==> src/rtl/uart_rx.sv <==
// UART 8N1 receiver: mid-bit sampling of a synchronized rx line.
// Define UART_RX_FRAME_ERR_EN to add the rx_frame_err stop-bit check.
module uart_rx #(
  parameter int DIV_RATE  = 260,
  parameter int DIV_CNT_W = 9
) (
  input  logic       clk,
  input  logic       reset,
  input  logic       rx,
  output logic       rx_busy,
  output logic       rx_end,
`ifdef UART_RX_FRAME_ERR_EN
  output logic       rx_frame_err,
`endif
  output logic [7:0] rx_data
);

  typedef enum logic [1:0] {
    IDLE,
    START,
    DATA,
    STOP
  } state_t;

  localparam logic [DIV_CNT_W-1:0] HALF_M1 =
    DIV_CNT_W'(DIV_RATE / 2 - 1);
  localparam logic [DIV_CNT_W-1:0] FULL_M1 =
    DIV_CNT_W'(DIV_RATE - 1);

  logic                 sync1;
  logic                 rx_s;
  state_t               state;
  logic [DIV_CNT_W-1:0] div_cnt;
  logic [2:0]           bit_cnt;
  logic [7:0]           sh;
  // Blocks re-triggering on a line that stayed low after a frame (break).
  logic                 seen_one;

  // Two-flop synchronizer; resets to mark so no false start edge appears.
  always_ff @(posedge clk or negedge reset) begin
    if (!reset) begin
      sync1 <= 1'b1;
      rx_s  <= 1'b1;
    end else begin
      sync1 <= rx;
      rx_s  <= sync1;
    end
  end

  // Frame FSM with registered busy/end/data outputs.
  always_ff @(posedge clk or negedge reset) begin
    if (!reset) begin
      state    <= IDLE;
      div_cnt  <= '0;
      bit_cnt  <= '0;
      sh       <= '0;
      seen_one <= 1'b0;
      rx_busy  <= 1'b0;
      rx_end   <= 1'b0;
      rx_data  <= '0;
`ifdef UART_RX_FRAME_ERR_EN
      rx_frame_err <= 1'b0;
`endif
    end else begin
      rx_end <= 1'b0;
`ifdef UART_RX_FRAME_ERR_EN
      rx_frame_err <= 1'b0;
`endif
      unique case (state)
        IDLE: begin
          if (rx_s) begin
            seen_one <= 1'b1;
          end else if (seen_one) begin
            state   <= START;
            div_cnt <= '0;
            rx_busy <= 1'b1;
          end
        end
        START: begin
          if (div_cnt == HALF_M1) begin
            div_cnt <= '0;
            if (rx_s) begin
              state   <= IDLE;
              rx_busy <= 1'b0;
            end else begin
              state   <= DATA;
              bit_cnt <= '0;
            end
          end else begin
            div_cnt <= div_cnt + 1'b1;
          end
        end
        DATA: begin
          if (div_cnt == FULL_M1) begin
            div_cnt <= '0;
            sh      <= {rx_s, sh[7:1]};
            if (bit_cnt == 3'd7) begin
              state <= STOP;
            end else begin
              bit_cnt <= bit_cnt + 1'b1;
            end
          end else begin
            div_cnt <= div_cnt + 1'b1;
          end
        end
        STOP: begin
          if (div_cnt == FULL_M1) begin
            div_cnt  <= '0;
            state    <= IDLE;
            rx_busy  <= 1'b0;
            seen_one <= rx_s;
`ifdef UART_RX_FRAME_ERR_EN
            if (rx_s) begin
              rx_end  <= 1'b1;
              rx_data <= sh;
            end else begin
              rx_frame_err <= 1'b1;
            end
`else
            rx_end  <= 1'b1;
            rx_data <= sh;
`endif
          end else begin
            div_cnt <= div_cnt + 1'b1;
          end
        end
        default: begin
          state   <= IDLE;
          rx_busy <= 1'b0;
        end
      endcase
    end
  end

endmodule
==> config.mk <==
export PLATFORM = ihp-sg13g2
export DESIGN_NAME = uart_rx
export DESIGN_NICKNAME = d
export VERILOG_FILES = /design/src/rtl/uart_rx.sv
export SDC_FILE = /design/constraint.sdc
export NUM_CORES = 1
export LEC_CHECK = 0
export ABC_AREA = 1
export ABC_CLOCK_PERIOD_IN_PS = 1100
export BUFFER_PORTS_ARGS = -buffer_cell sg13g2_buf_4
export CORE_MARGIN = 30
export CORE_UTILIZATION = 55
export CTS_BUF_LIST = sg13g2_buf_16
export DETAILED_ROUTE_END_ITERATION = 10
export PLACE_DENSITY = 0.77
export SLEW_MARGIN = 10
export SYNTH_ARGS = -nofsm -noshare
export SYNTH_HDL_FRONTEND = slang
export SYNTH_SLANG_ARGS = --single-unit
==> constraint.sdc <==
create_clock -name clk -period 1.1 [get_ports clk]
set_input_delay 0.22 -clock clk [delete_from_list [all_inputs] [get_ports clk]]
set_output_delay 0.22 -clock clk [all_outputs]
set_load 0.01 [all_outputs]
==> flow_summary.json, run 1 <==
{
  "synth_area_mm2": 0.00293,
  "avgRoutedWirePerCell_um": 22.0,
  "drt_wl_total_mm": 4.98,
  "die_area_mm2": 0.0177,
  "rsz0062_at_grt": "true",
  "postRouteAntennaNets": 0,
  "synth.most_common_cell": "dfrbpq_1",
  "yosysSeqAreaShare_pct": 58.6,
  "period_share_pct": 96.3,
  "numPortBuffers": 12,
  "end_kind": "flip-flop",
  "cts_tree": "built",
  "hold_class": "input port to flip-flop",
  "crit_type": "flip-flop to flip-flop",
  "wl_metal2_mm": 2.82,
  "ys_types": 28,
  "num_antenna_cells": 0,
  "drc": 0,
  "dpl.hpwl_mm": 3.53,
  "critical_path.max_fanout": 6,
  "drv_slew": 0,
  "power_mw": 4.34,
  "clk_pin_slew_ps": 20,
  "ir_drop_mv": 10.2,
  "setup_viol": 0,
  "area_growth_syn_to_layout_pct": 29.7,
  "antenna_found_initial": 0,
  "ctsRootBufferMaster": "buf_16",
  "crit_required_ps": 1140,
  "yosysTopAreaCell": "dfrbpq_1",
  "period_minus_slack_ps": 1060,
  "grt_pass1_wl_mm": 7.80,
  "rows": 19,
  "cts_buffer_depth": 2,
  "synth_nets": 174,
  "dr.pass1.iters": 4,
  "routabilityCongestion": 0.474,
  "drive_gt1_share_pct": 24.8,
  "cap_violations": 0,
  "pre_cts_slack_ps": 12.8,
  "synth_cells": 171,
  "grt_pass1_vias": 1326,
  "slew_headroom_pct": 90.3,
  "top_layer_used": "Metal4",
  "avgSynthCellArea_um2": 17.1,
  "fin_nets": 226,
  "ioPinCount": 13,
  "setup_ws_ps": 41.2,
  "die_h_um": 133,
  "cp.arrival_ps": 1100,
  "hold_violations": 0,
  "clock-sinks": 35,
  "tightest_slew_ps": 243,
  "synth_top_area_share_pct": 58.6,
  "p_per_area_mw_per_mm2": 1140,
  "setup.worst_path.start_class": "flip-flop",
  "synthTopCellsByCount": "dfrbpq_1, nand2_1, inv_1, o21ai_1, nor2_1",
  "metal3_length_mm": 2.00,
  "drv_fanout": 0,
  "htree_levels": 3,
  "cts_hold_buf": 0,
  "synth_area_leaders": "dfrbpq_1, nand2_1, o21ai_1",
  "status": "complete, no violations",
  "vias": 1322,
  "grt_usage_pct": 3.91,
  "clock_skew_ps": 2.20,
  "max_freq_ghz": 0.944,
  "design_area_mm2": 0.00380,
  "grt_max_degree": 9,
  "vias_per_cell": 5.85,
  "drt_iter0_drc": 57,
  "leakage_nw": 121,
  "overflow": 0,
  "ys_ff_latch": 35,
  "seqCellArea_mm2": 0.00172,
  "numCtsBuffers": 9,
  "synth_flop_cell": "dfrbpq_1",
  "ys_warn_count": 1,
  "clk_latency_ps": 160,
  "taps": 0,
  "fp.dieW_um": 133,
  "multiInputGateArea_mm2": 0.00105,
  "start_util_pct": 56.3,
  "coreArea_mm2": 0.00521,
  "num-fill-cells": 215,
  "route.metal4.wl_um": 162,
  "placed_area_mm2": 0.00320
}
## metrics by stage
stage                     std cells  hold WS (ps)  utilization, %  setup TNS (ps)
after floorplan                 171           184               -               0
after global placement          199           187            61.6               0
after detailed placement        199           188            61.6               0
after CTS                       214           177            70.1               0
after global routing            226           175            73.0           -52.0
final                           226           185            73.0               0
## cell families (layout without fill, tap and decap cells)
kind of cell	Yosys count	count (layout)	synth area share (%)
compound gates	35	35	11.8
xor+xnor	3	3	1.49
buf+inv	26	81	6.32
flops	35	35	58.6
mux	1	1	0.620
simple gates	71	71	21.2
## report_power, final
group          switching [mW]  internal, mW
clock                   0.439          1.20
sequential             0.0949          1.92
combinational           0.412         0.280
total                   0.946          3.40
## area by class of cell
class                      instances  share of cell area [%]
sequential                        35                    45.4
multi-input combinational        110                    27.7
timing repair buffer              43                    11.8
clock buffer                       9                    10.7
inverter                          24                    3.63
clock inverter                     5                   0.716
## metal layers
layer | vias to the layer above | global-route usage (%)
Metal1 | 691 | -
Metal2 | 589 | 9.79
Metal3 | 42 | 6.19
Metal4 | 0 | 0.0781
Metal5 | - | 0
## path summary, 6_finish.rpt
| path | to | from | slack (ps) | cells after the start |
|---|---|---|---|---|
| min in group asynchronous | sh[3]$_DFFE_PN0P_ | reset | 260 | 1 |
| max | rx_data[0]$_DFFE_PN0P_ | div_cnt[0]$_DFFE_PN0P_ | 40 | 8 |
| min reg2reg | rx_s$_DFF_PN1_ | sync1$_DFF_PN1_ | 190 | 0 |
| max in group asynchronous | div_cnt[1]$_DFFE_PN0P_ | reset | 530 | 2 |
| max reg2reg | rx_data[0]$_DFFE_PN0P_ | div_cnt[0]$_DFFE_PN0P_ | 40 | 8 |
| min | sync1$_DFF_PN1_ | rx | 190 | 2 |
## timing repair
action | 4_1_cts | 5_1_grt
pin swaps | 1 | 7
endpoints found under the setup margin | 2 | 20
setup buffers | 1 | 12
resized for setup | 1 | 14
## flip-flops by register name, summed over array words and instances, names as in the netlist
signal / cells
rx_data: 8
sync1: 1
bit_cnt: 3
rx_busy: 1
seen_one: 1
sh: 8
rx_s: 1
state: 2
div_cnt: 9
rx_end: 1
## placed cells by master, fill, tap and decap left out, drive strengths merged
cell type | synthesis | routed
buf | 2 | 52
dfrbpq | 35 | 35
nand2 | 30 | 30
inv | 24 | 29
nor2 | 21 | 21
o21ai | 17 | 17
a21oi | 13 | 13
nand3 | 5 | 5
nor3 | 5 | 5
nor2b | 4 | 4
a221oi | 2 | 2
and2 | 2 | 2
xnor2 | 2 | 2
a22oi | 2 | 2
and3 | 1 | 1
nor4 | 1 | 1
a21o | 1 | 1
xor2 | 1 | 1
nand2b | 1 | 1
mux2 | 1 | 1
nand4 | 1 | 1
## worst max-delay path, stage by stage (launching register included)
cell	delay, ps
dfrbpq_2	200
inv_4	30
nor2_2	40
nor2b_2	120
nand2_2	120
nor2_2	120
buf_8	100
buf_8	60
mux2_1	140
No activity file was read; power rests on OpenSTA's default activity.
==> run 2, diff against run 1 <==
--- a/config.mk
+++ b/config.mk
@@ -9,10 +9,9 @@
 export ABC_CLOCK_PERIOD_IN_PS = 1100
 export BUFFER_PORTS_ARGS = -buffer_cell sg13g2_buf_4
 export CORE_MARGIN = 30
-export CORE_UTILIZATION = 55
+export CORE_UTILIZATION = 45
 export CTS_BUF_LIST = sg13g2_buf_16
 export DETAILED_ROUTE_END_ITERATION = 10
-export PLACE_DENSITY = 0.77
 export SLEW_MARGIN = 10
 export SYNTH_ARGS = -nofsm -noshare
 export SYNTH_HDL_FRONTEND = slang
==> flow_summary.json, run 2 (same netlist as run 1, synthesis figures left out) <==
{
  "setup_viol": 0,
  "ctsRootBufferMaster": "buf_16",
  "fp.dieW_um": 141,
  "layout.cells.non_filler": 219,
  "die_h_um": 141,
  "dp_cells": 200,
  "metal3_length_mm": 2.04,
  "rows": 21,
  "cts_hold_buf": 0,
  "drt_iter0_drc": 82,
  "setup.worst_path.start_class": "flip-flop",
  "grt_pass1_wl_mm": 7.75,
  "coreArea_mm2": 0.00636,
  "die_area_mm2": 0.0198,
  "setup-tns-final_ps": 0,
  "antenna_found_initial": 0,
  "design_area_mm2": 0.00374,
  "regMostFlops": "div_cnt",
  "clock_skew_ps": 4.20,
  "fin_nets": 219,
  "wl_metal2_mm": 2.59,
  "drive_gt1_share_pct": 23.7,
  "clk_pin_slew_ps": 20,
  "top_regs": "div_cnt (9), rx_data (8), sh (8)",
  "crit_type": "flip-flop to flip-flop",
  "dpl.hpwl_mm": 3.60,
  "ir_drop_mv": 8.09,
  "grt_usage_pct": 3.58,
  "num-fill-cells": 321,
  "drt_wl_total_mm": 4.81,
  "period_minus_slack_ps": 1060,
  "vias": 1295,
  "final_cell_mix": "dfrbpq_1, inv_1, nand2_1",
  "start_util_pct": 46.0,
  "dr.pass1.iters": 4,
  "period_share_pct": 96.1,
  "slew_headroom_pct": 92.3,
  "cts_buffer_depth": 2,
  "status": "complete, no violations",
  "vias_per_cell": 5.91,
  "drv_fanout": 0,
  "num_antenna_cells": 0,
  "reg2regPathDepth": 10,
  "drc": 0,
  "end_kind": "flip-flop",
  "route.metal4.wl_um": 175,
  "cts_tree": "built",
  "grt_max_degree": 9,
  "power_mw": 4.31,
  "htree_levels": 3,
  "area_growth_syn_to_layout_pct": 27.9,
  "clock-sinks": 35,
  "hold_violations": 0,
  "top_layer_used": "Metal4",
  "seqCellArea_mm2": 0.00172,
  "taps": 0,
  "p_per_area_mw_per_mm2": 1150,
  "hold_class": "input port to flip-flop",
  "cap_violations": 0,
  "postRouteAntennaNets": 0,
  "overflow": 0,
  "tightest_slew_ps": 192,
  "max_freq_ghz": 0.946,
  "drv_slew": 0,
  "grt_pass1_vias": 1292,
  "largest_reg_flops": 9,
  "ioPinCount": 13,
  "avgRoutedWirePerCell_um": 22.0,
  "cp.arrival_ps": 1090,
  "critical_path.max_fanout": 6,
  "whs_path_depth": 2,
  "numCtsBuffers": 9,
  "placed_area_mm2": 0.00322,
  "multiInputGateArea_mm2": 0.00104,
  "clk_latency_ps": 160,
  "numPortBuffers": 12,
  "routabilityCongestion": 0.481,
  "layout_commonest_cell": "dfrbpq_1",
  "leakage_nw": 194,
  "crit_required_ps": 1140
}
## run 2: final timing paths
path | startpoint | end | slack, ps
worst max-delay path | div_cnt[5]$_DFFE_PN0P_ | state[0]$_DFFE_PN0P_ | 40
worst min-delay path | rx | sync1$_DFF_PN1_ | 180
worst max register to register | div_cnt[5]$_DFFE_PN0P_ | state[0]$_DFFE_PN0P_ | 40
worst min register to register | sync1$_DFF_PN1_ | rx_s$_DFF_PN1_ | 190
max in group asynchronous | reset | div_cnt[8]$_DFFE_PN0P_ | 580
min in group asynchronous | reset | rx_data[4]$_DFFE_PN0P_ | 260
## run 2: final cells by class
cell class | instances | share of cell area [%]
sequential | 35 | 45.9
multi-input combinational | 110 | 27.9
timing repair buffer | 36 | 10.9
clock buffer | 9 | 10.9
inverter | 24 | 3.68
clock inverter | 5 | 0.727
## run 2: per-stage QoR
| stage | worst slack [ps] | hold slack [ps] | utilization (%) |
|---|---|---|---|
| 6_report | 42.5 | 182 | 58.9 |
| 5_1_grt | -16.2 | 172 | 58.9 |
| 4_1_cts | 9.14 | 173 | 57.5 |
| 3_5_place_dp | 21.6 | 191 | 50.6 |
| 3_3_place_gp | 58.6 | 186 | 50.6 |
| 2_1_floorplan | 142 | 184 | - |
## run 2: metal layers
metal   vias to the layer above  GRT usage [%]
Metal1                      681              -
Metal4                        0              0
Metal2                      581           8.93
Metal3                       33           5.73
Metal5                        -              0
## run 2: power by group
group	switching [mW]	internal, mW
clock	0.446	1.20
sequential	0.0966	1.92
combinational	0.390	0.255
total	0.933	3.38
## run 2: what timing repair did
action | 4_1_cts | 5_1_grt
pin swaps | 1 | 2
endpoints found under the setup margin | 4 | 20
setup buffers | 1 | 4
gates resized for setup | 0 | 8
## run 2: worst max-delay path, cell delays in order, from the launching register on
cell	delay (ps)
dfrbpq_1	200
nor2_2	80
nand2_2	70
nor2b_2	70
nand2_2	120
nand2_1	70
nand2_1	80
nor2b_2	90
nand2_1	60
nand2_1	40
nand2_1	50
==> run 3, diff against run 2 <==
--- a/config.mk
+++ b/config.mk
@@ -12,6 +12,7 @@
 export CORE_UTILIZATION = 45
 export CTS_BUF_LIST = sg13g2_buf_16
 export DETAILED_ROUTE_END_ITERATION = 10
+export REMOVE_ABC_BUFFERS = 1
 export SLEW_MARGIN = 10
 export SYNTH_ARGS = -nofsm -noshare
 export SYNTH_HDL_FRONTEND = slang
==> flow_summary.json, run 3 (same netlist as run 1, synthesis figures left out) <==
{
  "num_antenna_cells": 0,
  "grt_usage_pct": 3.48,
  "cap_violations": 0,
  "drc": 0,
  "status": "complete, no violations",
  "drv_fanout": 0,
  "setup_viol": 0,
  "vias_per_cell": 5.88,
  "largest_reg_flops": 9,
  "p_per_area_mw_per_mm2": 1170,
  "die_h_um": 141,
  "cp.arrival_ps": 1050,
  "crit_required_ps": 1140,
  "taps": 0,
  "period_share_pct": 92.7,
  "postRouteAntennaNets": 0,
  "fp.dieW_um": 141,
  "setup.worst_path.start_class": "flip-flop",
  "area_growth_syn_to_layout_pct": 25.3,
  "max_freq_ghz": 0.981,
  "top_regs": "div_cnt (9), rx_data (8), sh (8)",
  "fin_nets": 213,
  "routabilityCongestion": 0.480,
  "setup_ws_ps": 80.5,
  "critPathLaunch": "div_cnt[5]$_DFFE_PN0P_",
  "cts.repair.resized": 0,
  "numCtsBuffers": 9,
  "multiInputGateArea_mm2": 0.00104,
  "overflow": 0,
  "grt_pass1_wl_mm": 7.60,
  "antenna_found_initial": 0,
  "ctsRootBufferMaster": "buf_16",
  "slew_headroom_pct": 91.9,
  "layout_commonest_cell": "dfrbpq_1",
  "end_kind": "flip-flop",
  "clock_skew_ps": 5.09,
  "hold_class": "input port to flip-flop",
  "leakage_nw": 195,
  "drt_wl_total_mm": 4.69,
  "cts_hold_buf": 0,
  "htree_levels": 3,
  "cts_buffer_depth": 2,
  "seqCellArea_mm2": 0.00172,
  "start_util_pct": 46.0,
  "tightest_slew_ps": 203,
  "dpl.hpwl_mm": 3.61,
  "grt_max_degree": 9,
  "pre_cts_slack_ps": 42.7,
  "postCtsSetupRepairBufs": 0,
  "num-fill-cells": 339,
  "clk_pin_slew_ps": 20,
  "drive_gt1_share_pct": 23.9,
  "numPortBuffers": 12,
  "clk_latency_ps": 160,
  "layout.cells.non_filler": 213,
  "cts_tree": "built",
  "final_cell_mix": "dfrbpq_1, nand2_1, inv_1",
  "power_mw": 4.29,
  "ioPinCount": 13,
  "r2r_start": "div_cnt[5]$_DFFE_PN0P_",
  "drt_iter0_drc": 59,
  "crit_type": "flip-flop to flip-flop",
  "hold_violations": 0,
  "drv_slew": 0,
  "vias": 1253,
  "ir_drop_mv": 12.7,
  "grt_pass1_vias": 1286,
  "period_minus_slack_ps": 1020,
  "coreArea_mm2": 0.00636,
  "avgRoutedWirePerCell_um": 22.0,
  "hp-start": "rx",
  "critical_path.max_fanout": 7,
  "die_area_mm2": 0.0198,
  "dp_cells": 199,
  "regMostFlops": "div_cnt",
  "rows": 21,
  "dr.pass1.iters": 4,
  "clock-sinks": 35
}
[run 3: cell count changes in the layout (fill, tap and decap cells not counted)]
cell,previous run,this run
dfrbpq_2,2,3
buf_2,3,4
buf_8,3,1
dfrbpq_1,33,32
nand2_1,27,28
buf_1,17,12
nand2_2,3,2
[run 3: worst paths after layout]
path	slack [ps]	to	depth (start not counted)
worst max-delay path	80	rx_data[6]$_DFFE_PN0P_	8
worst min-delay path	180	sync1$_DFF_PN1_	2
worst max register to register	80	rx_data[6]$_DFFE_PN0P_	8
worst min register to register	190	rx_s$_DFF_PN1_	0
max in group asynchronous	560	div_cnt[7]$_DFFE_PN0P_	2
min in group asynchronous	270	rx_data[3]$_DFFE_PN0P_	1
[run 3: cell type report]
type,instances,area share (%)
clock buffer,9,11.1
sequential,35,46.9
multi-input combinational,110,28.3
clock inverter,5,0.742
inverter,24,3.76
timing repair buffer,30,9.15
[run 3: through the flow]
step	utilization [%]	hold WS (ps)	instance area, um^2	setup TNS, ps
CTS	57.3	178	3650	0
detailed placement	50.4	190	3210	0
finish	57.7	180	3670	0
global placement	50.4	186	3210	0
floorplan	-	184	2880	0
global route	57.7	182	3670	-34.8
[run 3: metal layers]
metal	global-route usage, %	share of wire, %	up-vias	wire length (um)
Metal1	-	-	670	-
Metal3	5.26	41	18	1920
Metal4	0	2.5	0	117
Metal2	9.09	57	565	2650
Metal5	0	0	-	0
[run 3: critical path: stages (launching register included)]
cell and delay [ps]:
dfrbpq_1 200, nor2_2 60, nand2_1 60, nor2b_2 70
nand2_2 130, nor2_2 120, buf_4 150, nor2_1 40
a21oi_1 60
[run 3: power by group]
part	total, mW	internal [mW]	switching [mW]
Combinational	0.635	0.254	0.381
Sequential	2.02	1.92	0.0924
Clock	1.64	1.20	0.444
Total	4.29	3.38	0.917
